This design was run with a modified .lib file in place of the original IHP SG13G2 PDK's. Gate delays, capacitances and power were changed (see the excerpt below), so these are not the results of the original IHP SG13G2. The PDK's .lef, .gds and wire RC files are unchanged.

--- config.mk ---
export PLATFORM = ihp-sg13g2
export DESIGN_NAME = uart_tx
export DESIGN_NICKNAME = d
export VERILOG_FILES = /design/src/rtl/uart_pkg.sv /design/src/rtl/uart_tx_fifo.sv /design/src/rtl/uart_tx.sv
export SDC_FILE = /design/constraint.sdc
export NUM_CORES = 1
export LEC_CHECK = 0
export ABC_AREA = 1
export BUFFER_PORTS_ARGS = -buffer_cell sg13g2_buf_2
export CORE_UTILIZATION = 45
export DETAILED_ROUTE_END_ITERATION = 10
export GPL_TIMING_DRIVEN = 0
export LIB_FILES = /design/modified/sg13g2_stdcell_typ_1p20V_25C.lib
export PLACE_DENSITY_LB_ADDON = 0.08
export SYNTH_ARGS = -nofsm -noshare
export SYNTH_HDL_FRONTEND = slang
export SYNTH_SLANG_ARGS = --single-unit
--- constraint.sdc ---
create_clock -name clk -period 2.1 [get_ports clk]
set_clock_uncertainty 0.1 [all_clocks]
set_input_delay 0.315 -clock clk [delete_from_list [all_inputs] [get_ports clk]]
set_output_delay 0.315 -clock clk [all_outputs]
set_load 0.005 [all_outputs]
--- src/rtl/uart_pkg.sv ---
// Definitions shared by the UART transmitter and receiver: the state encoding,
// the default bit timing and the widths both sides agree on.
package uart_pkg;

  localparam int unsigned CLKS_PER_BIT_DEFAULT = 10416;
  localparam int unsigned BIT_CNT_W            = 16;
  localparam int unsigned DATA_BITS            = 8;

  localparam logic [1:0] STATE_IDLE  = 2'd0;
  localparam logic [1:0] STATE_START = 2'd1;
  localparam logic [1:0] STATE_DATA  = 2'd2;
  localparam logic [1:0] STATE_STOP  = 2'd3;

  typedef enum logic [1:0] {
    IDLE  = STATE_IDLE,
    START = STATE_START,
    DATA  = STATE_DATA,
    STOP  = STATE_STOP
  } uart_state_e;

  function automatic bit is_pow2(input int unsigned v);
    return (v != 0) && ((v & (v - 1)) == 0);
  endfunction

endpackage

--- src/rtl/uart_tx_fifo.sv ---
// Transmit buffer: power-of-two circular FIFO with a show-ahead read port, so a
// pop on an edge consumes the entry that was at the head before that edge.
module uart_tx_fifo
  import uart_pkg::*;
#(
  parameter int unsigned DEPTH = 4,
  parameter int unsigned WIDTH = 8
) (
  input  logic                     clk,
  input  logic                     rst,
  input  logic                     push_i,
  input  logic [WIDTH-1:0]         data_i,
  input  logic                     pop_i,
  output logic [WIDTH-1:0]         data_o,
  output logic                     full_o,
  output logic                     empty_o,
  output logic [$clog2(DEPTH):0]   count_o
);

  localparam int unsigned AW = $clog2(DEPTH);
  localparam int unsigned CW = AW + 1;

  if (DEPTH < 2 || !is_pow2(DEPTH)) begin : g_bad_depth
    $error("uart_tx_fifo: DEPTH must be a power of two and at least 2");
  end

  logic [WIDTH-1:0] mem_q [DEPTH];
  logic [AW-1:0]    wr_ptr_q;
  logic [AW-1:0]    rd_ptr_q;
  logic [CW-1:0]    count_q;
  logic             push_ok;
  logic             pop_ok;

  // Full/empty come from pre-edge state: a push while full is dropped even if
  // the same edge pops, and a freshly pushed entry cannot be popped until the next edge.
  assign full_o  = (count_q == CW'(DEPTH));
  assign empty_o = (count_q == '0);
  assign push_ok = push_i && !full_o;
  assign pop_ok  = pop_i && !empty_o;
  assign data_o  = mem_q[rd_ptr_q];
  assign count_o = count_q;

  always_ff @(posedge clk or posedge rst) begin
    if (rst) begin
      wr_ptr_q <= '0;
      rd_ptr_q <= '0;
      count_q  <= '0;
    end else begin
      if (push_ok) wr_ptr_q <= wr_ptr_q + AW'(1);
      if (pop_ok)  rd_ptr_q <= rd_ptr_q + AW'(1);
      case ({push_ok, pop_ok})
        2'b10:   count_q <= count_q + CW'(1);
        2'b01:   count_q <= count_q - CW'(1);
        default: count_q <= count_q;
      endcase
    end
  end

  always_ff @(posedge clk) begin
    if (push_ok) mem_q[wr_ptr_q] <= data_i;
  end

endmodule

--- src/rtl/uart_tx.sv ---
// 8N1 UART transmitter: buffered byte input, LSB-first framing, back-to-back
// frames with no idle gap while the buffer holds data.
module uart_tx
  import uart_pkg::*;
#(
  parameter int unsigned CLKS_PER_BIT = CLKS_PER_BIT_DEFAULT,
  parameter int unsigned FIFO_DEPTH   = 4
) (
  input  logic                          clk,
  input  logic                          rst,
  input  logic [7:0]                    tx_byte,
  input  logic                          tx_valid,
  output logic                          tx_ready,
  output logic                          tx_serial,
  output logic                          tx_busy,
  output logic                          tx_done,
  output logic [$clog2(FIFO_DEPTH):0]   fifo_count
);

  if (CLKS_PER_BIT >= 65536 || CLKS_PER_BIT < 2) begin : g_bad_cpb
    $error("uart_tx: CLKS_PER_BIT must be in 2..65535");
  end

  localparam logic [BIT_CNT_W-1:0] BIT_LAST = BIT_CNT_W'(CLKS_PER_BIT - 1);

  uart_state_e          state_q;
  logic [BIT_CNT_W-1:0] clk_cnt_q;
  logic [BIT_CNT_W-1:0] clk_cnt_d;
  logic [2:0]           bit_idx_q;
  logic [7:0]           shift_q;
  logic                 tx_serial_q;
  logic                 tx_done_q;

  logic                 bit_end;
  logic                 fifo_pop;
  logic                 fifo_full;
  logic                 fifo_empty;
  logic [7:0]           fifo_data;

  uart_tx_fifo #(
    .DEPTH (FIFO_DEPTH),
    .WIDTH (8)
  ) u_fifo (
    .clk     (clk),
    .rst     (rst),
    .push_i  (tx_valid),
    .data_i  (tx_byte),
    .pop_i   (fifo_pop),
    .data_o  (fifo_data),
    .full_o  (fifo_full),
    .empty_o (fifo_empty),
    .count_o (fifo_count)
  );

  assign bit_end = (clk_cnt_q == BIT_LAST);

  always_comb begin
    clk_cnt_d = bit_end ? '0 : clk_cnt_q + BIT_CNT_W'(1);
    // Load a new frame from idle, or chain straight from the last stop cycle.
    fifo_pop  = !fifo_empty && ((state_q == IDLE) || (state_q == STOP && bit_end));
  end

  always_ff @(posedge clk or posedge rst) begin
    if (rst) begin
      state_q     <= IDLE;
      clk_cnt_q   <= '0;
      bit_idx_q   <= '0;
      shift_q     <= '0;
      tx_serial_q <= 1'b1;
      tx_done_q   <= 1'b0;
    end else begin
      tx_done_q <= 1'b0;
      case (state_q)
        IDLE: begin
          tx_serial_q <= 1'b1;
          clk_cnt_q   <= '0;
          if (fifo_pop) begin
            shift_q     <= fifo_data;
            bit_idx_q   <= '0;
            tx_serial_q <= 1'b0;
            state_q     <= START;
          end
        end
        START: begin
          clk_cnt_q <= clk_cnt_d;
          if (bit_end) begin
            tx_serial_q <= shift_q[0];
            state_q     <= DATA;
          end
        end
        DATA: begin
          clk_cnt_q <= clk_cnt_d;
          if (bit_end) begin
            if (bit_idx_q == 3'd7) begin
              tx_serial_q <= 1'b1;
              state_q     <= STOP;
            end else begin
              bit_idx_q   <= bit_idx_q + 3'd1;
              shift_q     <= {1'b0, shift_q[7:1]};
              tx_serial_q <= shift_q[1];
            end
          end
        end
        STOP: begin
          clk_cnt_q <= clk_cnt_d;
          if (bit_end) begin
            tx_done_q <= 1'b1;
            if (fifo_pop) begin
              shift_q     <= fifo_data;
              bit_idx_q   <= '0;
              tx_serial_q <= 1'b0;
              state_q     <= START;
            end else begin
              state_q <= IDLE;
            end
          end
        end
        default: begin
          tx_serial_q <= 1'b1;
          state_q     <= IDLE;
        end
      endcase
    end
  end

  assign tx_serial = tx_serial_q;
  assign tx_done   = tx_done_q;
  assign tx_busy   = (state_q != IDLE);
  assign tx_ready  = !fifo_full;

endmodule
--- ihp-sg13g2_excerpts/config.mk ---
# From ihp-sg13g2/config.mk (excerpt)
# A value set with ?= is a default, which the design's own settings replace.
export DONT_USE_CELLS += \
sg13g2_lgcp_1 \
sg13g2_sighold \
sg13g2_slgcp_1 \
sg13g2_dfrbp_2
export CORE_MARGIN ?= 17.5
export PLACE_DENSITY ?= 0.65
export MIN_ROUTING_LAYER    ?= Metal2
export MAX_ROUTING_LAYER    ?= Metal5
--- ihp-sg13g2_excerpts/tech.lef ---
# From ihp-sg13g2/lef/sg13g2_tech.lef (excerpt)
LAYER Metal2
  TYPE ROUTING ;
  DIRECTION VERTICAL ;
  PITCH 0.48 ;
  WIDTH 0.20 ;
END Metal2
LAYER Metal3
  TYPE ROUTING ;
  DIRECTION HORIZONTAL ;
  PITCH 0.42 ;
  WIDTH 0.20 ;
END Metal3
LAYER Metal4
  TYPE ROUTING ;
  DIRECTION VERTICAL ;
  PITCH 0.48 ;
  WIDTH 0.20 ;
END Metal4
LAYER Metal5
  TYPE ROUTING ;
  DIRECTION HORIZONTAL ;
  PITCH 0.42 ;
  WIDTH 0.20 ;
END Metal5
# From ihp-sg13g2/lef/sg13g2_stdcell.lef (excerpt)
SITE CoreSite
  CLASS CORE ;
  SIZE 0.48 BY 3.78 ;
END CoreSite
--- ihp-sg13g2_excerpts/setRC.tcl ---
# From ihp-sg13g2/setRC.tcl (excerpt)
# Resistance in kohm and capacitance in pF, per um of wire. Final timing uses extracted values instead.
set_layer_rc -layer Metal2 -resistance 2.53519E-03 -capacitance 1.69121E-04
set_layer_rc -layer Metal3 -resistance 1.54329E-03 -capacitance 1.82832E-04
set_layer_rc -layer Metal4 -resistance 6.31424E-04 -capacitance 1.66454E-04
set_layer_rc -layer Metal5 -resistance 6.84051E-04 -capacitance 8.57431E-05
set_wire_rc -signal -resistance 2.07259E-03 -capacitance 1.73072E-04
set_wire_rc -clock -resistance 2.48603E-03 -capacitance 1.44812E-04
--- ihp-sg13g2_excerpts/modified/cells.lib ---
/* Modified .lib (not the original IHP SG13G2 values) */
/* An excerpt, not the whole library; the values are the modified ones that the flow read. It holds,
   for a selection of cell families, the type with the most instances after synthesis of run 1. It
   also covers part of the worst setup path after layout of run 1. Some of that path's arcs have
   their delay table, with only the index points near the path's slews and loads. Further tables are
   examples, with their first few index points only. Other cells, attributes and tables are omitted.
   */
/* /design/modified/sg13g2_stdcell_typ_1p20V_25C.lib (modified) */
library (sg13g2_stdcell_typ_1p20V_25C) {
  delay_model : table_lookup;
  capacitive_load_unit (1,pf);
  leakage_power_unit : "1pW";
  time_unit : "1ns";
  voltage_unit : "1V";
  input_threshold_pct_fall : 50;
  input_threshold_pct_rise : 50;
  nom_voltage : 1.2;
  output_threshold_pct_fall : 50;
  output_threshold_pct_rise : 50;
  slew_lower_threshold_pct_fall : 20;
  slew_lower_threshold_pct_rise : 20;
  slew_upper_threshold_pct_fall : 80;
  slew_upper_threshold_pct_rise : 80;
  power_lut_template (POWER_7x7ds1) {
    variable_1 : input_transition_time;
    variable_2 : total_output_net_capacitance;
  }
  lu_table_template (TIMING_DELAY_7x7ds1) {
    variable_1 : input_net_transition;
    variable_2 : total_output_net_capacitance;
  }
  power_lut_template (passive_POWER_7x1ds1) {
    variable_1 : input_transition_time;
  }
  cell (sg13g2_a21oi_1) {
    area : 9.072;
    cell_leakage_power : 73.2653;
    pin (Y) {
      direction : "output";
      function : "!((A1*A2)+B1)";
      max_capacitance : 0.3;
      timing () {
        related_pin : "A1";
        timing_sense : negative_unate;
        timing_type : combinational;
        cell_rise (TIMING_DELAY_7x7ds1) {
          index_1 ("0.0186, 0.0966");
          index_2 ("0.001, 0.0234, 0.039");
          values ( \
            "0.050663, 0.192999, 0.290235", \
            "0.0784596, 0.228055, 0.325749" \
          );
        }
      }
      internal_power () {
        related_pin : "B1";
        rise_power (POWER_7x7ds1) {
          index_1 ("0.0186, 0.0966, 0.174");
          index_2 ("0.001, 0.0234");
          values ( \
            "0.00238116, 0.00285625", \
            "0.00231805, 0.00259201", \
            "0.00248156, 0.00251073" \
          );
        }
      }
    }
    pin (A1) {
      direction : "input";
      capacitance : 0.00340573;
      rise_capacitance : 0.00337409;
      fall_capacitance : 0.00343737;
    }
    pin (A2) {
      direction : "input";
      capacitance : 0.00344592;
      rise_capacitance : 0.00349828;
      fall_capacitance : 0.00339357;
    }
    pin (B1) {
      direction : "input";
      capacitance : 0.00325247;
      rise_capacitance : 0.00333214;
      fall_capacitance : 0.0031728;
    }
  }
  cell (sg13g2_and2_1) {
    area : 9.072;
    cell_leakage_power : 61.9245;
    pin (X) {
      direction : "output";
      function : "(A*B)";
      max_capacitance : 0.3;
      timing () {
        related_pin : "A";
        timing_sense : positive_unate;
        timing_type : combinational;
        cell_rise (TIMING_DELAY_7x7ds1) {
          index_1 ("0.0186, 0.0966");
          index_2 ("0.001, 0.0234, 0.039");
          values ( \
            "0.0735902, 0.149941, 0.198451", \
            "0.109321, 0.186752, 0.235178" \
          );
        }
      }
    }
    pin (A) {
      direction : "input";
      capacitance : 0.0033816;
      rise_capacitance : 0.00338401;
      fall_capacitance : 0.00337918;
    }
    pin (B) {
      direction : "input";
      capacitance : 0.00337304;
      rise_capacitance : 0.00344403;
      fall_capacitance : 0.00330204;
    }
  }
  cell (sg13g2_buf_1) {
    area : 7.2576;
    cell_leakage_power : 38.6109;
    pin (X) {
      direction : "output";
      function : "A";
      max_capacitance : 0.3;
      timing () {
        related_pin : "A";
        timing_sense : positive_unate;
        timing_type : combinational;
        cell_fall (TIMING_DELAY_7x7ds1) {
          index_1 ("0.0966, 0.174");
          index_2 ("0.001, 0.0234");
          values ( \
            "0.0743687, 0.123658", \
            "0.0917163, 0.142214" \
          );
        }
      }
    }
    pin (A) {
      direction : "input";
      capacitance : 0.00305558;
      rise_capacitance : 0.00309519;
      fall_capacitance : 0.00301597;
    }
  }
  cell (sg13g2_dfrbpq_1) {
    area : 48.9888;
    cell_leakage_power : 209.312;
    pin (Q) {
      direction : "output";
      function : "IQ";
      max_capacitance : 0.3;
    }
    pin (CLK) {
      direction : "input";
      capacitance : 0.00365598;
      rise_capacitance : 0.00391954;
      fall_capacitance : 0.00334848;
      internal_power () {
        rise_power (passive_POWER_7x1ds1) {
          index_1 ("0.0186, 0.0966, 0.174");
          values ( \
            "0.012041, 0.0116199, 0.0116487" \
          );
        }
      }
    }
    pin (D) {
      direction : "input";
      capacitance : 0.0018739;
      rise_capacitance : 0.00186058;
      fall_capacitance : 0.00188723;
    }
    pin (RESET_B) {
      direction : "input";
      capacitance : 0.00671439;
      rise_capacitance : 0.0067275;
      fall_capacitance : 0.00670346;
    }
    ff (IQ,IQN) {
      clear : "RESET_B'";
      clocked_on : "CLK";
      next_state : "D";
    }
  }
  cell (sg13g2_dfrbpq_2) {
    area : 50.8032;
    pin (Q) {
      direction : "output";
      function : "IQ";
      max_capacitance : 0.6;
      timing () {
        related_pin : "CLK";
        timing_sense : non_unate;
        timing_type : rising_edge;
        cell_rise (TIMING_DELAY_7x7ds1) {
          index_1 ("0.0186, 0.0966");
          index_2 ("0.001, 0.0468");
          values ( \
            "0.214373, 0.306234", \
            "0.262436, 0.354285" \
          );
        }
      }
    }
    pin (CLK) {
      direction : "input";
      capacitance : 0.00366836;
      rise_capacitance : 0.00393237;
      fall_capacitance : 0.00336034;
    }
    pin (D) {
      direction : "input";
      capacitance : 0.00187873;
      rise_capacitance : 0.0018656;
      fall_capacitance : 0.00189188;
    }
    pin (RESET_B) {
      direction : "input";
      capacitance : 0.00677255;
      rise_capacitance : 0.00678623;
      fall_capacitance : 0.00676116;
    }
    ff (IQ,IQN) {
      clear : "RESET_B'";
      clocked_on : "CLK";
      next_state : "D";
    }
  }
  cell (sg13g2_inv_1) {
    area : 5.4432;
    cell_leakage_power : 46.6224;
    pin (Y) {
      direction : "output";
      function : "!(A)";
      max_capacitance : 0.3;
    }
    pin (A) {
      direction : "input";
      capacitance : 0.00329757;
      rise_capacitance : 0.00335708;
      fall_capacitance : 0.00323807;
    }
  }
  cell (sg13g2_inv_2) {
    area : 7.2576;
    pin (Y) {
      direction : "output";
      function : "!(A)";
      max_capacitance : 0.6;
      timing () {
        related_pin : "A";
        timing_sense : negative_unate;
        timing_type : combinational;
        cell_fall (TIMING_DELAY_7x7ds1) {
          index_1 ("0.174, 0.3294");
          index_2 ("0.001, 0.0468, 0.078");
          values ( \
            "0.0502658, 0.176892, 0.228866", \
            "0.0631014, 0.236195, 0.303045" \
          );
        }
      }
    }
    pin (A) {
      direction : "input";
      capacitance : 0.00652611;
      rise_capacitance : 0.00664286;
      fall_capacitance : 0.00640935;
    }
  }
  cell (sg13g2_mux2_1) {
    area : 18.144;
    cell_leakage_power : 142.877;
    pin (X) {
      direction : "output";
      function : "(!S*A0)+(S*A1)";
      max_capacitance : 0.3;
      timing () {
        related_pin : "A0";
        timing_sense : positive_unate;
        timing_type : combinational;
        cell_rise (TIMING_DELAY_7x7ds1) {
          index_1 ("0.0186, 0.0966, 0.174");
          index_2 ("0.001, 0.0234");
          values ( \
            "0.080873, 0.153164", \
            "0.117227, 0.189858", \
            "0.141965, 0.215511" \
          );
        }
      }
    }
    pin (A0) {
      direction : "input";
      capacitance : 0.00297519;
      rise_capacitance : 0.00302062;
      fall_capacitance : 0.00292975;
    }
    pin (A1) {
      direction : "input";
      capacitance : 0.00308653;
      rise_capacitance : 0.00313178;
      fall_capacitance : 0.00304128;
    }
    pin (S) {
      direction : "input";
      capacitance : 0.00540383;
      rise_capacitance : 0.00545335;
      fall_capacitance : 0.00535431;
    }
  }
  cell (sg13g2_nand2_2) {
    area : 10.8864;
    cell_leakage_power : 96.357;
    pin (Y) {
      direction : "output";
      function : "!(A*B)";
      max_capacitance : 0.6;
      timing () {
        related_pin : "B";
        timing_sense : negative_unate;
        timing_type : combinational;
        cell_fall (TIMING_DELAY_7x7ds1) {
          index_1 ("0.0186, 0.0966, 0.174, 0.3294");
          index_2 ("0.001, 0.0468");
          values ( \
            "0.0523221, 0.207769", \
            "0.0894746, 0.265439", \
            "0.110333, 0.314657", \
            "0.136403, 0.395462" \
          );
        }
      }
    }
    pin (A) {
      direction : "input";
      capacitance : 0.0076046;
      rise_capacitance : 0.00773054;
      fall_capacitance : 0.00747868;
    }
    pin (B) {
      direction : "input";
      capacitance : 0.00776986;
      rise_capacitance : 0.00809514;
      fall_capacitance : 0.00744457;
    }
  }
  cell (sg13g2_nor2_1) {
    area : 7.2576;
    cell_leakage_power : 43.9495;
    pin (Y) {
      direction : "output";
      function : "!(A+B)";
      max_capacitance : 0.3;
      internal_power () {
        related_pin : "B";
        rise_power (POWER_7x7ds1) {
          index_1 ("0.0186, 0.0966, 0.174");
          index_2 ("0.001, 0.0234");
          values ( \
            "0.00291996, 0.00346611", \
            "0.00281092, 0.003135", \
            "0.00301235, 0.00310609" \
          );
        }
      }
    }
    pin (A) {
      direction : "input";
      capacitance : 0.00316231;
      rise_capacitance : 0.00313267;
      fall_capacitance : 0.00319195;
    }
    pin (B) {
      direction : "input";
      capacitance : 0.00303582;
      rise_capacitance : 0.00311248;
      fall_capacitance : 0.00295915;
    }
  }
  cell (sg13g2_nor4_2) {
    area : 21.7728;
    pin (Y) {
      direction : "output";
      function : "!(A+B+C+D)";
      max_capacitance : 0.6;
      timing () {
        related_pin : "C";
        timing_sense : negative_unate;
        timing_type : combinational;
        cell_rise (TIMING_DELAY_7x7ds1) {
          index_1 ("0.0186, 0.0966");
          index_2 ("0.001, 0.0468, 0.078");
          values ( \
            "0.0978939, 0.392161, 0.589514", \
            "0.123227, 0.420113, 0.618063" \
          );
        }
      }
    }
    pin (A) {
      direction : "input";
      capacitance : 0.00598924;
      rise_capacitance : 0.00592004;
      fall_capacitance : 0.00605842;
    }
    pin (B) {
      direction : "input";
      capacitance : 0.00594585;
      rise_capacitance : 0.0059278;
      fall_capacitance : 0.00596388;
    }
    pin (C) {
      direction : "input";
      capacitance : 0.00589894;
      rise_capacitance : 0.00592816;
      fall_capacitance : 0.00586973;
    }
    pin (D) {
      direction : "input";
      capacitance : 0.00575533;
      rise_capacitance : 0.00594743;
      fall_capacitance : 0.00556323;
    }
  }
  cell (sg13g2_o21ai_1) {
    area : 9.072;
    cell_leakage_power : 45.5904;
    pin (Y) {
      direction : "output";
      function : "!((A1+A2)*B1)";
      max_capacitance : 0.3;
      timing () {
        related_pin : "A1";
        timing_sense : negative_unate;
        timing_type : combinational;
        cell_rise (TIMING_DELAY_7x7ds1) {
          index_1 ("0.0186, 0.0966");
          index_2 ("0.001, 0.0234");
          values ( \
            "0.0942465, 0.315314", \
            "0.134441, 0.361005" \
          );
        }
      }
    }
    pin (A1) {
      direction : "input";
      capacitance : 0.00394471;
      rise_capacitance : 0.00405309;
      fall_capacitance : 0.00383634;
    }
    pin (A2) {
      direction : "input";
      capacitance : 0.0039085;
      rise_capacitance : 0.00412722;
      fall_capacitance : 0.00368978;
    }
    pin (B1) {
      direction : "input";
      capacitance : 0.00375527;
      rise_capacitance : 0.00386056;
      fall_capacitance : 0.00364998;
    }
  }
  cell (sg13g2_tiehi) {
    area : 7.2576;
    cell_leakage_power : 26.1297;
    pin (L_HI) {
      direction : "output";
      function : "1";
    }
  }
  cell (sg13g2_xnor2_1) {
    area : 14.5152;
    cell_leakage_power : 83.7498;
    pin (Y) {
      direction : "output";
      function : "!(A^B)";
      max_capacitance : 0.3;
      timing () {
        related_pin : "A";
        timing_sense : non_unate;
        timing_type : combinational;
        cell_rise (TIMING_DELAY_7x7ds1) {
          index_1 ("0.0186, 0.0966, 0.174");
          index_2 ("0.001, 0.0234, 0.039");
          values ( \
            "0.0549401, 0.188279, 0.27911", \
            "0.0827572, 0.220769, 0.311968", \
            "0.100038, 0.248831, 0.340817" \
          );
        }
      }
    }
    pin (A) {
      direction : "input";
      capacitance : 0.00584666;
      rise_capacitance : 0.00588118;
      fall_capacitance : 0.00581214;
    }
    pin (B) {
      direction : "input";
      capacitance : 0.00529184;
      rise_capacitance : 0.00531399;
      fall_capacitance : 0.00526969;
    }
  }
}
(results with the modified .lib)
======== Yosys cells after proc, flatten, opt, wreduce, memory -nomap -nowiden ========
Memories as Yosys holds them, arrays and structs flattened.
Index checks and enable logic that the tools add are counted.
Widths: inputs -> output; s select.
operators by class
  mux-type cells .......................... 31
  reductions and logical operators ........ 16
  equality and inequality tests ........... 15
  add/sub/neg operators ................... 6
operators by type and width
  cell                   number
  $mux 8                 4
  $pmux 16 s2            1
  $pmux 8 s3             1
  $add 16x1->16 const B  1
  $eq 16x14->1 const B   1
  $mux 16                1
  $mux 3                 4
  $mux 1                 11
  $mux 2                 5
  $ne 2x2->1 const B     5
  $pmux 3 s3             1
  $pmux 2 s4             1
  $reduce_and 4->1       2
  $add 3x1->3 const B    2
  $eq 2x2->1 const B     3
  $eq 3x3->1 const B     2
  $pmux 3 s2             1
  $reduce_and 5->1       1
  $add 2x1->2 const B    2
  $eq 2x1->1 const B     2
  $logic_and 1x1->1      4
  $ne 2x1->1 const B     2
  $pmux 1 s4             1
  $reduce_bool 2->1      2
  7 further kinds        8
storage, ports and cells
  output and inout port bits .............. 7
  register bits after elaboration ......... 38
  input bits .............................. 11
  memories ................................ 1
  memory bits (writable) .................. 32
memories
  memory        words  width  rd ports  clocked after Yosys merged registers in  wr ports  line                source
  u_fifo.mem_q  4      8      1         0                                        1         uart_tx_fifo.sv:27  logic [WIDTH-1:0] mem_q [DEPTH];

======== Longest topological paths before layout ========
Gate-level depths: netlist of run 1.
  word-level depth ........................ 7
  mapped depth ............................ 11
  gate-level depth less buffers ........... 11

======== By module ========
A second synthesis of run 1 with hierarchy kept.
second synthesis, totals
  cells, all modules ...................... 431
  area total of the unflattened synthesis .. 6439.3 um^2
by module, submodules not included
  module        area an instance (um^2)  instances  cells each  seq. area each (um^2)
  uart_tx_fifo  3527.2                   1          235         1910.6
  uart_tx       2912.1                   1          196         1518.7

======== Worst setup path before layout of run 1 ========
Ideal clock, no wire load.
  kind .................................... reg-to-reg
  start point ............................. register clk_cnt_q[0]
  end point ............................... register clk_cnt_q[15]
  setup slack ............................. 0.343 ns
  stages on the path, launching flop included .. 11
  clock period less this slack ............ 1.757 ns
  required time ........................... 1.846 ns
  path buffers ............................ 0
  arrival time ............................ 1.503 ns
  cell sequence ........................... dfrbpq_1 > nand2_2 > nor4_2 > inv_2 > nor4_2 > inv_2 > nor4_2 > nand2_2 > nor4_2 > xnor2_1 > nor2b_1
between the ends
  cells in the longest elaborated chain, start to end .. 3
  elaborated cells on any way between the ends .. 4
  those cells by class .................... add/sub: 1; eq/ne: 1; mux: 2
ends and longest elaborated chain
  what                                                  line                          source
  start: declaration                                    uart_tx.sv:27                 logic [BIT_CNT_W-1:0] clk_cnt_q;
  start signal: assignment                              uart_tx.sv:85                 clk_cnt_q <= clk_cnt_d;
  start signal: assignment                              uart_tx.sv:92                 clk_cnt_q <= clk_cnt_d;
  start signal: assignment                              uart_tx.sv:105                clk_cnt_q <= clk_cnt_d;
  $add 16x1->16 / $eq 16x14->1 (equally long branches)  uart_tx.sv:58, uart_tx.sv:55
  $mux 16 *                                             uart_tx.sv:58                 clk_cnt_d = bit_end ? '0 : clk_cnt_q + BIT_CNT_W'(1);
  $pmux 16 s2 *                                         uart_tx.sv:73                 case (state_q)
Every way passes the cells marked *; elsewhere a longest branch is shown, timed or not.
A chain may end at the register's enable or synchronous reset.

======== Worst setup path in the final report of run 1 ========
  start point ............................. register clk_cnt_q[0]
  end point ............................... register clk_cnt_q[14]
The elaborated chain is that of the path after synthesis.

======== Use of the excerpt's cells after synthesis of run 1 ========
cells by type
  cell                          number  area of all instances (um^2)
  nor2_1                        109     791.1
  inv_1                         73      397.4
  dfrbpq_1                      70      3429.2
  a21oi_1                       58      526.2
  buf_1                         11      79.8
  xnor2_1                       7       101.6
  nor4_2                        4       87.1
  and2_1                        3       27.2
  nand2_2                       2       21.8
  o21ai_1                       2       18.1
  inv_2                         2       14.5
  mux2_1                        1       18.1
  tiehi                         1       7.3
  types not in the excerpt (9)  59      567.8
  total                         402     6087.2

======== Slew, load and delay along the final worst setup path of run 1 ========
Loads are pin plus wire capacitance. Wire resistance can move a delay away from a plain table lookup.
start of the path
  kind .................................... reg-to-reg
  clock arrival at the launching flip-flop .. 0.3256 ns
arc by arc
  cell      pins      edge in and out  input wire delay (ns)  input transition (ns)  load (pF)  arc delay (ns)
  dfrbpq_2  CLK to Q  rise to rise     0.0000                 0.0308                 0.0191     0.2581
  nand2_2   B to Y    rise to fall     0.0002                 0.0655                 0.0146     0.1246
  nor4_2    C to Y    fall to rise     0.0002                 0.0910                 0.0167     0.2228
  inv_2     A to Y    rise to fall     0.0002                 0.2097                 0.0139     0.0918
  nor4_2    B to Y    fall to rise     0.0001                 0.0660                 0.0178     0.2384
  inv_2     A to Y    rise to fall     0.0002                 0.2172                 0.0143     0.0945
  nor4_2    B to Y    fall to rise     0.0001                 0.0682                 0.0166     0.2313
  nand2_2   B to Y    rise to fall     0.0002                 0.2081                 0.0169     0.1911
  buf_1     A to X    fall to fall     0.0001                 0.1254                 0.0119     0.1050
  nor3_2    B to Y    fall to rise     0.0002                 0.0415                 0.0086     0.1133
  nor2_1    B to Y    rise to fall     0.0000                 0.1032                 0.0040     0.0586
  nor3_1    C to Y    fall to rise     0.0000                 0.0395                 0.0029     0.0843
at the end point
  arrival time ............................ 2.1407 ns
  required time ........................... 2.1540 ns
  setup slack ............................. 0.0133 ns

(results with the modified .lib)
==> impl_results.html, run 1 <==
<table>
<tr><th>Metric</th><th>Value</th></tr>
<tr><th colspan="2">Timing</th></tr>
<tr><td>Worst-Margin Slew</td><td>0.422 ns</td></tr>
<tr><td>Highest Clock Rate</td><td>479 MHz</td></tr>
<tr><td>Total count of hold-check failures in the final report</td><td>0</td></tr>
<tr><td>Post-route worst hold slack</td><td>0.138 ns</td></tr>
<tr><td>Unrepaired setup endpoints after global routing</td><td>yes</td></tr>
<tr><td>Slew Limit Fails</td><td>0</td></tr>
<tr><td>Headroom to the max-slew limit</td><td>0.832</td></tr>
<tr><td>Max-fanout violation count</td><td>1</td></tr>
<tr><td>Final period demand of the worst path</td><td>2.09 ns</td></tr>
<tr><td>Setup violation total in the final timing report</td><td>0</td></tr>
<tr><td>Fin crit share</td><td>0.994</td></tr>
<tr><th colspan="2">Global route</th></tr>
<tr><td>Antenna violations before repair</td><td>0</td></tr>
<tr><td>Largest net degree at the start of global routing</td><td>17</td></tr>
<tr><td>Overflow left after global routing</td><td>0</td></tr>
<tr><td>Wire length of the first global-routing pass</td><td>16800 µm</td></tr>
<tr><td>Number of global-route vias before repair</td><td>2810</td></tr>
<tr><td>Total global-route track usage</td><td>0.0646</td></tr>
<tr><th colspan="2">Synthesis</th></tr>
<tr><td>Fraction of synthesized cell area taken by the top area cell type</td><td>0.563</td></tr>
<tr><td>#FFs+latches synth</td><td>70</td></tr>
<tr><td>Top cells by area, synth</td><td>sg13g2_dfrbpq_1 56%, sg13g2_nor2_1 13%, sg13g2_a21oi_1 8.6%, sg13g2_inv_1 6.5%, sg13g2_nor3_1 5.5%</td></tr>
<tr><td>Combined area of all synthesized cells</td><td>6090 µm²</td></tr>
<tr><td>Unique cell type count in the Yosys netlist</td><td>22</td></tr>
<tr><td>Sequential cell area fraction in the yosys report</td><td>0.563</td></tr>
<tr><td>Library cell with the largest summed area after synthesis</td><td>sg13g2_dfrbpq_1</td></tr>
<tr><td>Instance count of the mapped netlist</td><td>402</td></tr>
<tr><td>Synthesized area per cell</td><td>15.1 µm²</td></tr>
<tr><td>Warnings from Yosys</td><td>1</td></tr>
<tr><th colspan="2">Critical path</th></tr>
<tr><td>Worst Reg-to-Reg Cells</td><td>11</td></tr>
<tr><td>Worst path slowest cell</td><td>sg13g2_dfrbpq_2</td></tr>
<tr><td>Kind of capture point of the worst setup path</td><td>flip-flop</td></tr>
<tr><td>Critical path arrival</td><td>2.14 ns</td></tr>
<tr><td>Crit-path leading delay family</td><td>simple AND/OR/NAND/NOR gates</td></tr>
<tr><td>Largest fanout on the critical path</td><td>3</td></tr>
<tr><td>Buf+Inv Stages, Crit Path</td><td>3</td></tr>
<tr><td>Kind of critical path</td><td>flip-flop to flip-flop</td></tr>
<tr><td>R2R Setup Slk</td><td>0.01 ns</td></tr>
<tr><td>Terminus of the critical flop-to-flop path</td><td>clk_cnt_q[14]$_DFF_PP0_</td></tr>
<tr><td>Origin of the critical flop-to-flop path</td><td>clk_cnt_q[0]$_DFF_PP0_</td></tr>
<tr><td>Crit start category</td><td>flip-flop</td></tr>
<tr><td>Critical Path RT</td><td>2.15 ns</td></tr>
<tr><td>Biggest cell delay along the critical path</td><td>0.26 ns</td></tr>
<tr><td>Critical path, cell by cell</td><td>nand2_2 &gt; nor4_2 &gt; inv_2 &gt; nor4_2 &gt; inv_2 &gt; nor4_2 &gt; nand2_2 &gt; buf_1 &gt; nor3_2 &gt; nor2_1 &gt; nor3_1</td></tr>
<tr><td>Library cell appearing most often on the critical path</td><td>sg13g2_nor4_2</td></tr>
<tr><th colspan="2">Final layout</th></tr>
<tr><td>Number of fill cells</td><td>741</td></tr>
<tr><td>NumNets Final</td><td>522</td></tr>
<tr><td>Number of standard cells in the final layout excluding fillers</td><td>519</td></tr>
<tr><td>Share of cells above drive strength 1</td><td>0.137</td></tr>
<tr><td>Count of antenna diodes in the layout</td><td>0</td></tr>
<tr><td>Area growth from synthesis to layout</td><td>20.1%</td></tr>
<tr><th colspan="2">Placed design</th></tr>
<tr><td>Estimated wirelength of the detail-placed design</td><td>7590 µm</td></tr>
<tr><td>Final weighted congestion in routability-driven placement</td><td>0.452</td></tr>
<tr><td>Port Buffer Count</td><td>17</td></tr>
<tr><td>Post-Place Cells</td><td>469</td></tr>
<tr><th colspan="2">Clock network</th></tr>
<tr><td>Clock Path Buffers</td><td>2</td></tr>
<tr><td>Number of hold buffers added after CTS</td><td>0</td></tr>
<tr><td>TritonCTS clock tree</td><td>built</td></tr>
<tr><td>Clock latency on the worst-skew pair</td><td>0.33 ns</td></tr>
<tr><td>Num Clock Sinks</td><td>70</td></tr>
<tr><td>Clk pin slew, worst setup/hold paths</td><td>0.03 ns</td></tr>
<tr><td>CTS Root Buffer Type</td><td>sg13g2_buf_4</td></tr>
<tr><td>Total CTS buffers</td><td>17</td></tr>
<tr><td>Number of levels in the clock H-tree</td><td>4</td></tr>
<tr><th colspan="2">Power</th></tr>
<tr><td>Share of power burned in registers</td><td>0.506</td></tr>
<tr><td>Worst vdd ir</td><td>8.20 mV</td></tr>
<tr><td>Combinational cell fraction of total power</td><td>0.266</td></tr>
<tr><td>Areal power density over the cells</td><td>796 nW/µm²</td></tr>
<tr><td>Switching power share of the total</td><td>0.261</td></tr>
<tr><td>Power share of the clock group</td><td>0.228</td></tr>
<tr><td>Internal power contribution</td><td>4300 µW</td></tr>
<tr><td>Total chip power</td><td>5820 µW</td></tr>
<tr><td>P_sw</td><td>1520 µW</td></tr>
<tr><td>Total leakage power</td><td>0.179 µW</td></tr>
<tr><th colspan="2">Min path</th></tr>
<tr><td>Worst hold path type</td><td>primary input to flip-flop</td></tr>
<tr><td>Worst Hold Depth</td><td>3</td></tr>
<tr><td>Worst hold path endpoint</td><td>u_fifo.mem_q[1][7]$_DFFE_PP_</td></tr>
<tr><td>Hold path startpoint</td><td>tx_byte[7]</td></tr>
<tr><th colspan="2">Status</th></tr>
<tr><td>Failing checks</td><td>fanout limit</td></tr>
<tr><td>Run status</td><td>finished, violations left</td></tr>
<tr><th colspan="2">Floorplan</th></tr>
<tr><td>Tapcell Cnt</td><td>0</td></tr>
<tr><td>Count of pins on the block boundary</td><td>18</td></tr>
<tr><td>Die Y</td><td>151 µm</td></tr>
<tr><td>CORE AREA</td><td>13100 µm²</td></tr>
<tr><td>Die Footprint</td><td>22900 µm²</td></tr>
<tr><td>Initial standard-cell utilization of the core</td><td>0.464</td></tr>
<tr><td>Die width</td><td>151 µm</td></tr>
<tr><td>FP Rows</td><td>30</td></tr>
<tr><th colspan="2">Detailed routing</th></tr>
<tr><td>Number of nets with antenna violations after routing</td><td>0</td></tr>
<tr><td>Number of DRC violations after detailed-routing iteration 0</td><td>194</td></tr>
<tr><td>WL final</td><td>10400 µm</td></tr>
<tr><td>DRC</td><td>0</td></tr>
<tr><td>Detail Route Metal3 WL</td><td>4290 µm</td></tr>
<tr><td>Number of iterations in the first detailed-routing pass</td><td>4</td></tr>
<tr><td>Vias per inst</td><td>5.43</td></tr>
<tr><td>Routed length on Metal2</td><td>5840 µm</td></tr>
<tr><td>Metal4 Routed Length</td><td>255 µm</td></tr>
<tr><td>Routed wire length per instance</td><td>20.0 µm</td></tr>
<tr><td>Total via count after detailed routing</td><td>2816</td></tr>
<tr><th colspan="2">Job</th></tr>
<tr><td>Max-cap violations</td><td>0</td></tr>
</table>
worst min-delay path: stages:
cell            delay (ns)
sg13g2_buf_2          0.05
sg13g2_inv_1          0.08
sg13g2_a21oi_1        0.08
layout make-up:
| type | count | area, µm² | area share |
|---|---|---|---|
| Timing Repair Buffer | 59 | 470 | 0.0643 |
| Tie cell | 32 | 232 | 0.0318 |
| Multi-Input combinational cell | 245 | 2200 | 0.301 |
| Sequential cell | 70 | 3430 | 0.470 |
| Inverter | 75 | 412 | 0.0563 |
| Clock buffer | 27 | 483 | 0.0660 |
| Buffer | 11 | 79.8 | 0.0109 |
how the worst max path moves through the flow:
stage | cells after the start | to | start
3_5_place_dp | 11 | shift_q[0]$_DFFE_PP0P_ | clk_cnt_q[0]$_DFF_PP0_
4_1_cts | 12 | u_fifo.mem_q[3][6]$_DFFE_PP_ | u_fifo.count_o[0]$_DFFE_PP0P_
2_1_floorplan | 1 | bit_idx_q[0]$_DFFE_PP0P_ | rst
5_1_grt | 10 | clk_cnt_q[15]$_DFF_PP0_ | clk_cnt_q[0]$_DFF_PP0_
6_report | 11 | clk_cnt_q[14]$_DFF_PP0_ | clk_cnt_q[0]$_DFF_PP0_
3_3_place_gp | 2 | shift_q[0]$_DFFE_PP0P_ | rst
metrics by stage:
step	util	setup TNS [ns]	setup slack [ns]	cell area, µm²
after global routing	0.557	-0.358	-0.110	7310
after detailed placement	0.503	-0.337	-0.0564	6600
after CTS	0.541	-0.441	-0.0719	7100
after global placement	0.493	-1.32	-0.0442	6470
after floorplan	-	0	0.334	6310
final	0.557	0	0.0133	7310
sequential cells by signal, indices dropped and copies added (netlist names):
| signal | count |
|---|---|
| shift_q | 8 |
| u_fifo.count_o | 3 |
| u_fifo.mem_q | 32 |
| bit_idx_q | 3 |
| tx_done | 1 |
| u_fifo.rd_ptr_q | 2 |
| clk_cnt_q | 16 |
| tx_serial | 1 |
| state_q | 2 |
| u_fifo.wr_ptr_q | 2 |
power by group through the flow:
stage	clock, µW	combinational (µW)	sequential (µW)
CTS	1350	1500	2940
detailed placement	0	1490	2950
global placement	0	1390	2950
floorplan	0	1080	2910
finish	1330	1550	2950
global route	1410	1770	2980
cell usage in the layout, fill, tap and decap left out:
cell type	instances
sg13g2_nor2_2	6
sg13g2_dfrbpq_2	2
sg13g2_inv_1	73
sg13g2_buf_1	47
sg13g2_nor4_2	4
sg13g2_a22oi_1	3
sg13g2_buf_4	1
sg13g2_and4_2	1
sg13g2_nor3_1	34
sg13g2_nor3_2	3
sg13g2_buf_2	33
sg13g2_xnor2_1	7
sg13g2_nor4_1	4
sg13g2_nand2_2	2
sg13g2_nor2_1	104
sg13g2_and2_1	3
sg13g2_o21ai_1	2
sg13g2_nor2b_1	8
sg13g2_nand2_1	2
sg13g2_a21oi_2	1
sg13g2_tiehi	32
sg13g2_inv_2	2
sg13g2_mux2_1	1
sg13g2_dfrbpq_1	68
sg13g2_a21oi_1	58
sg13g2_a221oi_1	2
sg13g2_buf_8	16
Yosys cell counts:
master,count
sg13g2_a21oi_1,58
sg13g2_a21oi_2,1
sg13g2_a221oi_1,2
sg13g2_a22oi_1,3
sg13g2_and2_1,3
sg13g2_and4_1,1
sg13g2_buf_1,11
sg13g2_dfrbpq_1,70
sg13g2_inv_1,73
sg13g2_inv_2,2
sg13g2_mux2_1,1
sg13g2_nand2_1,2
sg13g2_nand2_2,2
sg13g2_nor2_1,109
sg13g2_nor2_2,1
sg13g2_nor2b_1,8
sg13g2_nor3_1,37
sg13g2_nor4_1,4
sg13g2_nor4_2,4
sg13g2_o21ai_1,2
sg13g2_tiehi,1
sg13g2_xnor2_1,7
routing by layer:
layer	share of wire	global-route usage	up-vias
Metal1	-	-	1528
Metal3	0.41	0.0968	48
Metal5	0.00048	0	-
Metal2	0.56	0.171	1236
Metal4	0.025	0	4
logic make-up (layout without fill, tap and decap cells):
group / Yosys count / in the layout / share of synthesized area
and+or+nand+nor: 171 / 171 / 0.233
buffers and inverters: 86 / 172 / 0.0808
DFF: 70 / 70 / 0.563
AOI/OAI and AO/OA: 66 / 66 / 0.102
xor gates and xnor gates: 7 / 7 / 0.0167
other: 1 / 32 / 0.00119
muxes: 1 / 1 / 0.00298
repair_timing:
action,in CTS,in global routing
resized for setup,2,14
endpoints found under the setup margin,23,36
setup buffers,0,23
pin swaps,0,13
hold endpoints to repair,0,0
No activity file was read; power rests on OpenSTA's default activity.
==> run 2, diff against run 1 <==
--- a/config.mk
+++ b/config.mk
@@ -14,4 +14,5 @@
 export PLACE_DENSITY_LB_ADDON = 0.08
 export SYNTH_ARGS = -nofsm -noshare
 export SYNTH_HDL_FRONTEND = slang
+export SYNTH_HIERARCHICAL = 1
 export SYNTH_SLANG_ARGS = --single-unit
(results with the modified .lib)
==> impl_results.html, run 2 <==
<table>
<tr><th>Metric</th><th>Value</th></tr>
<tr><th colspan="2">Status</th></tr>
<tr><td>Run status</td><td>finished, violations left</td></tr>
<tr><td>Failing checks</td><td>fanout limit</td></tr>
<tr><th colspan="2">Placed design</th></tr>
<tr><td>Estimated wirelength of the detail-placed design</td><td>8120 µm (+7.0%)</td></tr>
<tr><td>Port Buffer Count</td><td>17 (unchanged)</td></tr>
<tr><td>Final weighted congestion in routability-driven placement</td><td>0.454 (+0.38%)</td></tr>
<tr><th colspan="2">Critical path</th></tr>
<tr><td>Kind of capture point of the worst setup path</td><td>flip-flop</td></tr>
<tr><td>Critical path, cell by cell</td><td>inv_2 &gt; nand4_1 &gt; buf_2 &gt; nor4_2 &gt; nor2_2 &gt; nor2_2 &gt; inv_2 &gt; nor3_2 &gt; buf_1 &gt; buf_1 &gt; buf_2 &gt; buf_1 &gt; buf_1 &gt; buf_1 &gt; buf_2 &gt; a22oi_1 &gt; inv_1</td></tr>
<tr><td>Crit-path leading delay family</td><td>buffers and inverters</td></tr>
<tr><td>Library cell appearing most often on the critical path</td><td>sg13g2_buf_1</td></tr>
<tr><td>Worst path slowest cell</td><td>sg13g2_dfrbpq_2</td></tr>
<tr><td>Critical path arrival</td><td>2.08 ns (-0.06 ns)</td></tr>
<tr><td>Largest fanout on the critical path</td><td>4 (+1)</td></tr>
<tr><td>Biggest cell delay along the critical path</td><td>0.24 ns (-0.02 ns)</td></tr>
<tr><td>Critical Path RT</td><td>2.17 ns (+0.02 ns)</td></tr>
<tr><td>Kind of critical path</td><td>flip-flop to flip-flop</td></tr>
<tr><td>Crit start category</td><td>flip-flop</td></tr>
<tr><td>Buf+Inv Stages, Crit Path</td><td>11 (+8)</td></tr>
<tr><th colspan="2">Timing</th></tr>
<tr><td>Setup violation total in the final timing report</td><td>0 (unchanged)</td></tr>
<tr><td>Highest Clock Rate</td><td>498 MHz (+3.8%)</td></tr>
<tr><td>Max-fanout violation count</td><td>1 (unchanged)</td></tr>
<tr><td>Total count of hold-check failures in the final report</td><td>0 (unchanged)</td></tr>
<tr><td>Headroom to the max-slew limit</td><td>0.882 (+0.0501)</td></tr>
<tr><td>Slew Limit Fails</td><td>0 (unchanged)</td></tr>
<tr><td>Final period demand of the worst path</td><td>2.01 ns (-0.0768 ns)</td></tr>
<tr><td>Total negative slack</td><td>0 ns (unchanged)</td></tr>
<tr><td>Fin crit share</td><td>0.957 (-0.0366)</td></tr>
<tr><td>Unrepaired setup endpoints after global routing</td><td>yes</td></tr>
<tr><td>Worst-Margin Slew</td><td>0.296 ns (-0.126 ns)</td></tr>
<tr><td>Post-route worst hold slack</td><td>0.0934 ns (-0.0450 ns)</td></tr>
<tr><th colspan="2">Power</th></tr>
<tr><td>Total chip power</td><td>6160 µW (+5.7%)</td></tr>
<tr><td>Total leakage power</td><td>0.190 µW (+6.0%)</td></tr>
<tr><td>Worst vdd ir</td><td>9.80 mV (+20%)</td></tr>
<tr><td>Areal power density over the cells</td><td>792 nW/µm² (-0.55%)</td></tr>
<tr><th colspan="2">Synthesis</th></tr>
<tr><td>Leading register cell type out of synthesis</td><td>sg13g2_dfrbpq_1</td></tr>
<tr><td>Compound-cell area share of the yosys netlist</td><td>0.0662 (-0.0357)</td></tr>
<tr><td>Main combinational cell family by area after synthesis</td><td>simple AND/OR/NAND/NOR gates</td></tr>
<tr><td>Instance count of the mapped netlist</td><td>431 (+7.2%)</td></tr>
<tr><td>Top cells by area, synth</td><td>sg13g2_dfrbpq_1 53%, sg13g2_nor2_1 13%, sg13g2_a21oi_1 5.8%, sg13g2_nor3_1 5.6%, sg13g2_inv_1 5.2%</td></tr>
<tr><td>Most numerous cell in the Yosys netlist</td><td>sg13g2_nor2_1</td></tr>
<tr><td>Sequential cell area fraction in the yosys report</td><td>0.533 (-0.0308)</td></tr>
<tr><td>Post-synthesis mux area share</td><td>0.00282 (-0.000163)</td></tr>
<tr><td>Fraction of the mapped netlist area in simple logic gates</td><td>0.301 (+0.0678)</td></tr>
<tr><td>Fraction of synthesized cell area taken by the top area cell type</td><td>0.533 (-0.0308)</td></tr>
<tr><td>Warnings from Yosys</td><td>4 (+3)</td></tr>
<tr><td>Library cell with the largest summed area after synthesis</td><td>sg13g2_dfrbpq_1</td></tr>
<tr><td>Combined area of all synthesized cells</td><td>6440 µm² (+5.8%)</td></tr>
<tr><td>Share of the synthesized netlist area taken by xor and xnor gates</td><td>0.0180 (+0.00134)</td></tr>
<tr><td>Synthesized area per cell</td><td>14.9 µm² (-1.3%)</td></tr>
<tr><td>Leading cell types by count after synthesis</td><td>119 x sg13g2_nor2_1, 70 x sg13g2_dfrbpq_1, 61 x sg13g2_inv_1</td></tr>
<tr><td>Unique cell type count in the Yosys netlist</td><td>26 (+18%)</td></tr>
<tr><td>#FFs+latches synth</td><td>70 (unchanged)</td></tr>
<tr><th colspan="2">Global route</th></tr>
<tr><td>Antenna violations before repair</td><td>0 (unchanged)</td></tr>
<tr><td>Total global-route track usage</td><td>0.0695 (+0.00496)</td></tr>
<tr><td>Largest net degree at the start of global routing</td><td>17 (unchanged)</td></tr>
<tr><td>Number of global-route vias before repair</td><td>3065 (+9.1%)</td></tr>
<tr><td>Overflow left after global routing</td><td>0 (unchanged)</td></tr>
<tr><td>Wire length of the first global-routing pass</td><td>18600 µm (+11%)</td></tr>
<tr><th colspan="2">Clock network</th></tr>
<tr><td>Total CTS buffers</td><td>17 (unchanged)</td></tr>
<tr><td>TritonCTS clock tree</td><td>built</td></tr>
<tr><td>Clk pin slew, worst setup/hold paths</td><td>0.03 ns (about the same)</td></tr>
<tr><td>CTS Root Buffer Type</td><td>sg13g2_buf_4</td></tr>
<tr><td>Num Clock Sinks</td><td>70 (unchanged)</td></tr>
<tr><td>Number of levels in the clock H-tree</td><td>4 (unchanged)</td></tr>
<tr><td>Clock latency on the worst-skew pair</td><td>0.33 ns (about the same)</td></tr>
<tr><td>Clock Path Buffers</td><td>2 (unchanged)</td></tr>
<tr><th colspan="2">Final layout</th></tr>
<tr><td>Reg with most FFs</td><td>u_fifo/mem_q</td></tr>
<tr><td>Most frequent cells in the layout</td><td>117 x sg13g2_nor2_1, 67 x sg13g2_dfrbpq_1, 56 x sg13g2_inv_1</td></tr>
<tr><td>Most frequent standard cell in the layout excluding fill and tap cells</td><td>sg13g2_nor2_1</td></tr>
<tr><td>NumNets Final</td><td>562 (+7.7%)</td></tr>
<tr><td>Area growth from synthesis to layout</td><td>20.7%</td></tr>
<tr><td>Number of fill cells</td><td>799 (+7.8%)</td></tr>
<tr><td>Count of antenna diodes in the layout</td><td>0 (unchanged)</td></tr>
<tr><td>Leading registers by flop count</td><td>u_fifo/mem_q x32, clk_cnt_q x16, shift_q x8</td></tr>
<tr><td>Share of cells above drive strength 1</td><td>0.191 (+0.0546)</td></tr>
<tr><td>Max FFs per register</td><td>32 (unchanged)</td></tr>
<tr><th colspan="2">Job</th></tr>
<tr><td>Max-cap violations</td><td>0 (unchanged)</td></tr>
<tr><th colspan="2">Floorplan</th></tr>
<tr><td>Count of pins on the block boundary</td><td>18 (unchanged)</td></tr>
<tr><td>Tapcell Cnt</td><td>0 (unchanged)</td></tr>
<tr><td>FP Rows</td><td>31 (+3.3%)</td></tr>
<tr><td>CORE AREA</td><td>13900 µm² (+6.3%)</td></tr>
<tr><td>Die Y</td><td>155 µm (+2.2%)</td></tr>
<tr><td>Die width</td><td>155 µm (+2.2%)</td></tr>
<tr><td>Die Footprint</td><td>23900 µm² (+4.4%)</td></tr>
<tr><td>Initial standard-cell utilization of the core</td><td>0.462 (-0.00241)</td></tr>
<tr><th colspan="2">Detailed routing</th></tr>
<tr><td>Vias per inst</td><td>5.35 (-1.4%)</td></tr>
<tr><td>Routed wire length per instance</td><td>20.5 µm (+2.2%)</td></tr>
<tr><td>Number of DRC violations after detailed-routing iteration 0</td><td>127 (-35%)</td></tr>
<tr><td>DRC</td><td>0 (unchanged)</td></tr>
<tr><td>WL final</td><td>11400 µm (+10%)</td></tr>
<tr><td>Number of iterations in the first detailed-routing pass</td><td>4 (unchanged)</td></tr>
<tr><td>Total via count after detailed routing</td><td>2992 (+6.3%)</td></tr>
<tr><td>Number of nets with antenna violations after routing</td><td>0 (unchanged)</td></tr>
<tr><th colspan="2">Min path</th></tr>
<tr><td>Worst hold path type</td><td>primary input to flip-flop</td></tr>
</table>
-- run 2: cell count changes after synthesis, moves of 5 or more --
cell | previous run | this run
sg13g2_a21oi_1 | 58 | 41
sg13g2_buf_1 | 11 | 5
sg13g2_inv_1 | 73 | 61
sg13g2_inv_2 | 2 | 7
sg13g2_nor2_1 | 109 | 119
sg13g2_nor2_2 | 1 | 15
sg13g2_nor2b_1 | 8 | 36
-- run 2: worst reg2reg max path: stages, from the launching register on --
cell and delay, ns:
sg13g2_dfrbpq_2 0.24, sg13g2_inv_2 0.06, sg13g2_nand4_1 0.18, sg13g2_buf_2 0.12, sg13g2_nor4_2 0.17, sg13g2_nor2_2 0.09
sg13g2_nor2_2 0.09, sg13g2_inv_2 0.05, sg13g2_nor3_2 0.17, sg13g2_buf_1 0.11, sg13g2_buf_1 0.06, sg13g2_buf_2 0.06
sg13g2_buf_1 0.06, sg13g2_buf_1 0.06, sg13g2_buf_1 0.06, sg13g2_buf_2 0.06, sg13g2_a22oi_1 0.07, sg13g2_inv_1 0.06
-- run 2: path summary, 6_finish.rpt --
path	start	endpoint	slack, ns	cells after the start
max	clk_cnt_q[8]$_DFF_PP0_	shift_q[7]$_DFFE_PP0P_	0.09	17
min	tx_byte[6]	u_fifo/mem_q[3][6]$_DFFE_PP_	0.09	3
max reg2reg	clk_cnt_q[8]$_DFF_PP0_	shift_q[7]$_DFFE_PP0P_	0.09	17
min reg2reg	clk_cnt_q[0]$_DFF_PP0_	clk_cnt_q[0]$_DFF_PP0_	0.25	1
max in group asynchronous	rst	shift_q[0]$_DFFE_PP0P_	1.27	4
min in group asynchronous	rst	clk_cnt_q[9]$_DFF_PP0_	0.31	3
-- run 2: layout make-up --
cell class	instances	area, µm²	area share
sequential	70	3430	0.442
tie	32	232	0.0299
timing repair buffer	70	553	0.0712
buffer	8	78.0	0.0100
multi-input combinational	280	2560	0.329
clock buffer	27	483	0.0621
inverter	72	435	0.0560
-- run 2: what timing repair did --
action / in CTS / in global routing
hold buffers: 0 / 0
pin swaps: 7 / 16
setup buffers: 27 / 13
resized for setup: 5 / 17
setup endpoints to repair: 14 / 23
-- run 2: per-stage QoR --
step | util | area, µm² | setup WS [ns] | instances
after floorplan | - | 6660 | 0.0814 | 462
after global placement | 0.489 | 6820 | -0.252 | 479
after detailed placement | 0.497 | 6930 | -0.276 | 495
after CTS | 0.547 | 7630 | 0.00115 | 549
after global routing | 0.557 | 7770 | -0.0593 | 559
final | 0.557 | 7770 | 0.0901 | 559
-- run 2: cell families (layout without fill, tap and decap cells) --
family	Yosys count	count (layout)
other	1	32
buffers and inverters	80	177
AOI/OAI and AO/OA	45	45
muxes	1	1
xor gates and xnor gates	8	8
and+or+nand+nor	226	226
DFF	70	70
-- run 2: metal layers --
layer,wire [µm],track usage
Metal2,6650,0.181
Metal3,4590,0.104
Metal4,206,0.00249
Metal5,11,0
-- run 2: report_power, final --
| part | internal (µW) | switching, µW |
|---|---|---|
| Combinational | 920 | 994 |
| Sequential | 2720 | 194 |
| Clock | 873 | 458 |
| Total | 4510 | 1650 |
==> run 3, diff against run 2 <==
--- a/config.mk
+++ b/config.mk
@@ -11,7 +11,6 @@
 export DETAILED_ROUTE_END_ITERATION = 10
 export GPL_TIMING_DRIVEN = 0
 export LIB_FILES = /design/modified/sg13g2_stdcell_typ_1p20V_25C.lib
-export PLACE_DENSITY_LB_ADDON = 0.08
 export SYNTH_ARGS = -nofsm -noshare
 export SYNTH_HDL_FRONTEND = slang
 export SYNTH_HIERARCHICAL = 1
(results with the modified .lib)
==> impl_results.html, run 3 (synthesis results as in run 2) <==
<table>
<tr><th>Metric</th><th>Value</th></tr>
<tr><th colspan="2">Status</th></tr>
<tr><td>Run status</td><td>finished, violations left</td></tr>
<tr><td>Failing checks</td><td>fanout limit</td></tr>
<tr><th colspan="2">Critical path</th></tr>
<tr><td>Terminus of the critical flop-to-flop path</td><td>clk_cnt_q[14]$_DFF_PP0_</td></tr>
<tr><td>R2R Setup Slk</td><td>0.06 ns (-0.03 ns)</td></tr>
<tr><td>Critical path arrival</td><td>2.10 ns (+0.02 ns)</td></tr>
<tr><td>Crit start category</td><td>flip-flop</td></tr>
<tr><td>Origin of the critical flop-to-flop path</td><td>clk_cnt_q[0]$_DFF_PP0_</td></tr>
<tr><td>Critical Path RT</td><td>2.16 ns (about the same)</td></tr>
<tr><td>Largest fanout on the critical path</td><td>4 (unchanged)</td></tr>
<tr><td>Worst setup startpoint</td><td>clk_cnt_q[0]$_DFF_PP0_</td></tr>
<tr><td>Kind of capture point of the worst setup path</td><td>flip-flop</td></tr>
<tr><td>Worst Reg-to-Reg Cells</td><td>11 (-6)</td></tr>
<tr><td>Critical Path Sink</td><td>clk_cnt_q[14]$_DFF_PP0_</td></tr>
<tr><td>Kind of critical path</td><td>flip-flop to flip-flop</td></tr>
<tr><th colspan="2">Final layout</th></tr>
<tr><td>Most frequent standard cell in the layout excluding fill and tap cells</td><td>sg13g2_nor2_1</td></tr>
<tr><td>Most frequent cells in the layout</td><td>115 x sg13g2_nor2_1, 64 x sg13g2_dfrbpq_1, 54 x sg13g2_inv_1</td></tr>
<tr><td>Max FFs per register</td><td>32 (unchanged)</td></tr>
<tr><td>Post-route cell area</td><td>7760 µm² (-0.19%)</td></tr>
<tr><td>Area growth from synthesis to layout</td><td>20.5%</td></tr>
<tr><td>Share of cells above drive strength 1</td><td>0.190 (-0.00111)</td></tr>
<tr><td>Leading registers by flop count</td><td>u_fifo/mem_q x32, clk_cnt_q x16, shift_q x8</td></tr>
<tr><td>Reg with most FFs</td><td>u_fifo/mem_q</td></tr>
<tr><td>Count of antenna diodes in the layout</td><td>0 (unchanged)</td></tr>
<tr><td>Number of fill cells</td><td>810 (+1.4%)</td></tr>
<tr><td>NumNets Final</td><td>560 (-0.36%)</td></tr>
<tr><th colspan="2">Floorplan</th></tr>
<tr><td>CORE AREA</td><td>13900 µm² (unchanged)</td></tr>
<tr><td>Tapcell Cnt</td><td>0 (unchanged)</td></tr>
<tr><td>FP Rows</td><td>31 (unchanged)</td></tr>
<tr><td>Die Y</td><td>155 µm (unchanged)</td></tr>
<tr><td>Count of pins on the block boundary</td><td>18 (unchanged)</td></tr>
<tr><td>Die width</td><td>155 µm (unchanged)</td></tr>
<tr><td>Die Footprint</td><td>23900 µm² (unchanged)</td></tr>
<tr><td>Initial standard-cell utilization of the core</td><td>0.462 (unchanged)</td></tr>
<tr><th colspan="2">Timing</th></tr>
<tr><td>Max-fanout violation count</td><td>1 (unchanged)</td></tr>
<tr><td>Setup ws final</td><td>0.0590 ns (-0.0311 ns)</td></tr>
<tr><td>Fin crit share</td><td>0.972 (+0.0148)</td></tr>
<tr><td>Total count of hold-check failures in the final report</td><td>0 (unchanged)</td></tr>
<tr><td>Unrepaired setup endpoints after global routing</td><td>yes</td></tr>
<tr><td>Final period demand of the worst path</td><td>2.04 ns (+0.0311 ns)</td></tr>
<tr><td>Highest Clock Rate</td><td>490 MHz (-1.5%)</td></tr>
<tr><td>Worst-Margin Slew</td><td>0.323 ns (+0.0263 ns)</td></tr>
<tr><td>Setup violation total in the final timing report</td><td>0 (unchanged)</td></tr>
<tr><td>Headroom to the max-slew limit</td><td>0.871 (-0.0105)</td></tr>
<tr><td>Slew Limit Fails</td><td>0 (unchanged)</td></tr>
<tr><td>Total negative slack</td><td>0 ns (unchanged)</td></tr>
<tr><th colspan="2">Global route</th></tr>
<tr><td>Overflow left after global routing</td><td>0 (unchanged)</td></tr>
<tr><td>Number of global-route vias before repair</td><td>3056 (-0.29%)</td></tr>
<tr><td>Wire length of the first global-routing pass</td><td>18700 µm (+0.15%)</td></tr>
<tr><td>Largest net degree at the start of global routing</td><td>17 (unchanged)</td></tr>
<tr><td>Total global-route track usage</td><td>0.0698 (+0.000251)</td></tr>
<tr><td>Antenna violations before repair</td><td>0 (unchanged)</td></tr>
<tr><th colspan="2">Placed design</th></tr>
<tr><td>Final weighted congestion in routability-driven placement</td><td>0.460 (+1.3%)</td></tr>
<tr><td>Area after DPL</td><td>6930 µm² (unchanged)</td></tr>
<tr><td>Port Buffer Count</td><td>17 (unchanged)</td></tr>
<tr><td>Pre-CTS WS</td><td>-0.222 ns (+0.0542 ns)</td></tr>
<tr><td>Estimated wirelength of the detail-placed design</td><td>8160 µm (+0.50%)</td></tr>
<tr><th colspan="2">Power</th></tr>
<tr><td>Worst vdd ir</td><td>6.69 mV (-32%)</td></tr>
<tr><td>Power share of the clock group</td><td>0.216 (about the same)</td></tr>
<tr><td>Areal power density over the cells</td><td>796 nW/µm² (+0.48%)</td></tr>
<tr><td>P_sw</td><td>1650 µW (+0.49%)</td></tr>
<tr><td>Total leakage power</td><td>0.189 µW (-0.25%)</td></tr>
<tr><td>Internal power contribution</td><td>4520 µW (+0.22%)</td></tr>
<tr><td>Switching power share of the total</td><td>0.268 (+0.000532)</td></tr>
<tr><td>Share of power burned in registers</td><td>0.471 (-0.002)</td></tr>
<tr><td>Combinational cell fraction of total power</td><td>0.313 (+0.002)</td></tr>
<tr><th colspan="2">Clock network</th></tr>
<tr><td>Number of levels in the clock H-tree</td><td>4 (unchanged)</td></tr>
<tr><td>CTS Root Buffer Type</td><td>sg13g2_buf_4</td></tr>
<tr><td>TritonCTS clock tree</td><td>built</td></tr>
<tr><td>Number of hold buffers added after CTS</td><td>0 (unchanged)</td></tr>
<tr><td>Num Clock Sinks</td><td>70 (unchanged)</td></tr>
<tr><td>Total CTS buffers</td><td>17 (unchanged)</td></tr>
<tr><td>Clock Path Buffers</td><td>2 (unchanged)</td></tr>
<tr><td>Clk pin slew, worst setup/hold paths</td><td>0.03 ns (about the same)</td></tr>
<tr><td>Clock latency on the worst-skew pair</td><td>0.33 ns (about the same)</td></tr>
<tr><th colspan="2">Detailed routing</th></tr>
<tr><td>WL final</td><td>11800 µm (+2.9%)</td></tr>
<tr><td>Routed wire length per instance</td><td>21.1 µm (+3.3%)</td></tr>
<tr><td>Total via count after detailed routing</td><td>3013 (+0.70%)</td></tr>
<tr><td>Number of nets with antenna violations after routing</td><td>0 (unchanged)</td></tr>
<tr><td>Vias per inst</td><td>5.41 (+1.1%)</td></tr>
<tr><td>DRC</td><td>0 (unchanged)</td></tr>
<tr><td>Number of iterations in the first detailed-routing pass</td><td>4 (unchanged)</td></tr>
<tr><td>Number of DRC violations after detailed-routing iteration 0</td><td>150 (+18%)</td></tr>
<tr><th colspan="2">Min path</th></tr>
<tr><td>Worst hold path type</td><td>primary input to flip-flop</td></tr>
<tr><th colspan="2">Job</th></tr>
<tr><td>Max-cap violations</td><td>0 (unchanged)</td></tr>
</table>
## run 3: per-stage QoR
step	total power [µW]	util	std cells	hold WS [ns]
floorplan	4210	-	462	0.245
global placement	4570	0.489	479	0.260
detailed placement	4680	0.497	495	0.266
CTS	6100	0.541	539	0.0845
global route	6520	0.556	557	0.0781
finish	6170	0.556	557	0.0934
## run 3: worst min-delay path by stage
stage | start | end | slack (ns) | depth (start not counted)
global placement | shift_q[3]$_DFFE_PP0P_ | shift_q[3]$_DFFE_PP0P_ | 0.26 | 2
CTS | tx_byte[6] | u_fifo/mem_q[3][6]$_DFFE_PP_ | 0.08 | 3
finish | tx_byte[5] | u_fifo/mem_q[3][5]$_DFFE_PP_ | 0.09 | 3
detailed placement | u_fifo/mem_q[2][1]$_DFFE_PP_ | u_fifo/mem_q[2][1]$_DFFE_PP_ | 0.27 | 2
floorplan | shift_q[2]$_DFFE_PP0P_ | shift_q[2]$_DFFE_PP0P_ | 0.25 | 2
global route | tx_byte[3] | u_fifo/mem_q[3][3]$_DFFE_PP_ | 0.08 | 3
## run 3: power by group through the flow
stage               sequential, µW  combinational [µW]  clock (µW)
floorplan                     2870                1340           0
global placement              2920                1650           0
detailed placement            2920                1760           0
CTS                           2910                1840        1350
global route                  2940                2160        1410
finish                        2910                1930        1330
## run 3: timing repair
item / 4_1_cts / 5_1_grt
pin swaps: 4 / 12
endpoints found under the hold margin: 0 / 0
setup endpoints to repair: 10 / 19
setup buffers: 17 / 21
gates resized for setup: 2 / 25
## run 3: worst max-delay path, stage by stage, from the launching register on
cell and delay (ns):
sg13g2_dfrbpq_2 0.25, sg13g2_nand2_2 0.11, sg13g2_buf_1 0.09, sg13g2_nor4_2 0.17
sg13g2_inv_2 0.09, sg13g2_nor4_2 0.19, sg13g2_inv_2 0.10, sg13g2_nor4_2 0.21
sg13g2_nand2_2 0.23, sg13g2_nor3_1 0.19, sg13g2_nor2_1 0.07, sg13g2_nor3_1 0.08
## run 3: area by class of cell
type,count,area [µm²],area share
clock buffers,27,483,0.0622
multi-input cells,280,2530,0.326
tie cells,32,232,0.0299
inverters,72,446,0.0575
repair buffers,68,550,0.0709
plain buffers,8,78.0,0.0101
flip-flops and latches,70,3440,0.443
## run 3: per-layer routing
metal | up-vias | global-route usage | routed length (µm)
Metal1 | 1615 | - | -
Metal2 | 1329 | 0.195 | 6950
Metal3 | 69 | 0.0964 | 4500
Metal4 | 0 | 0 | 336
Metal5 | - | 0 | 0
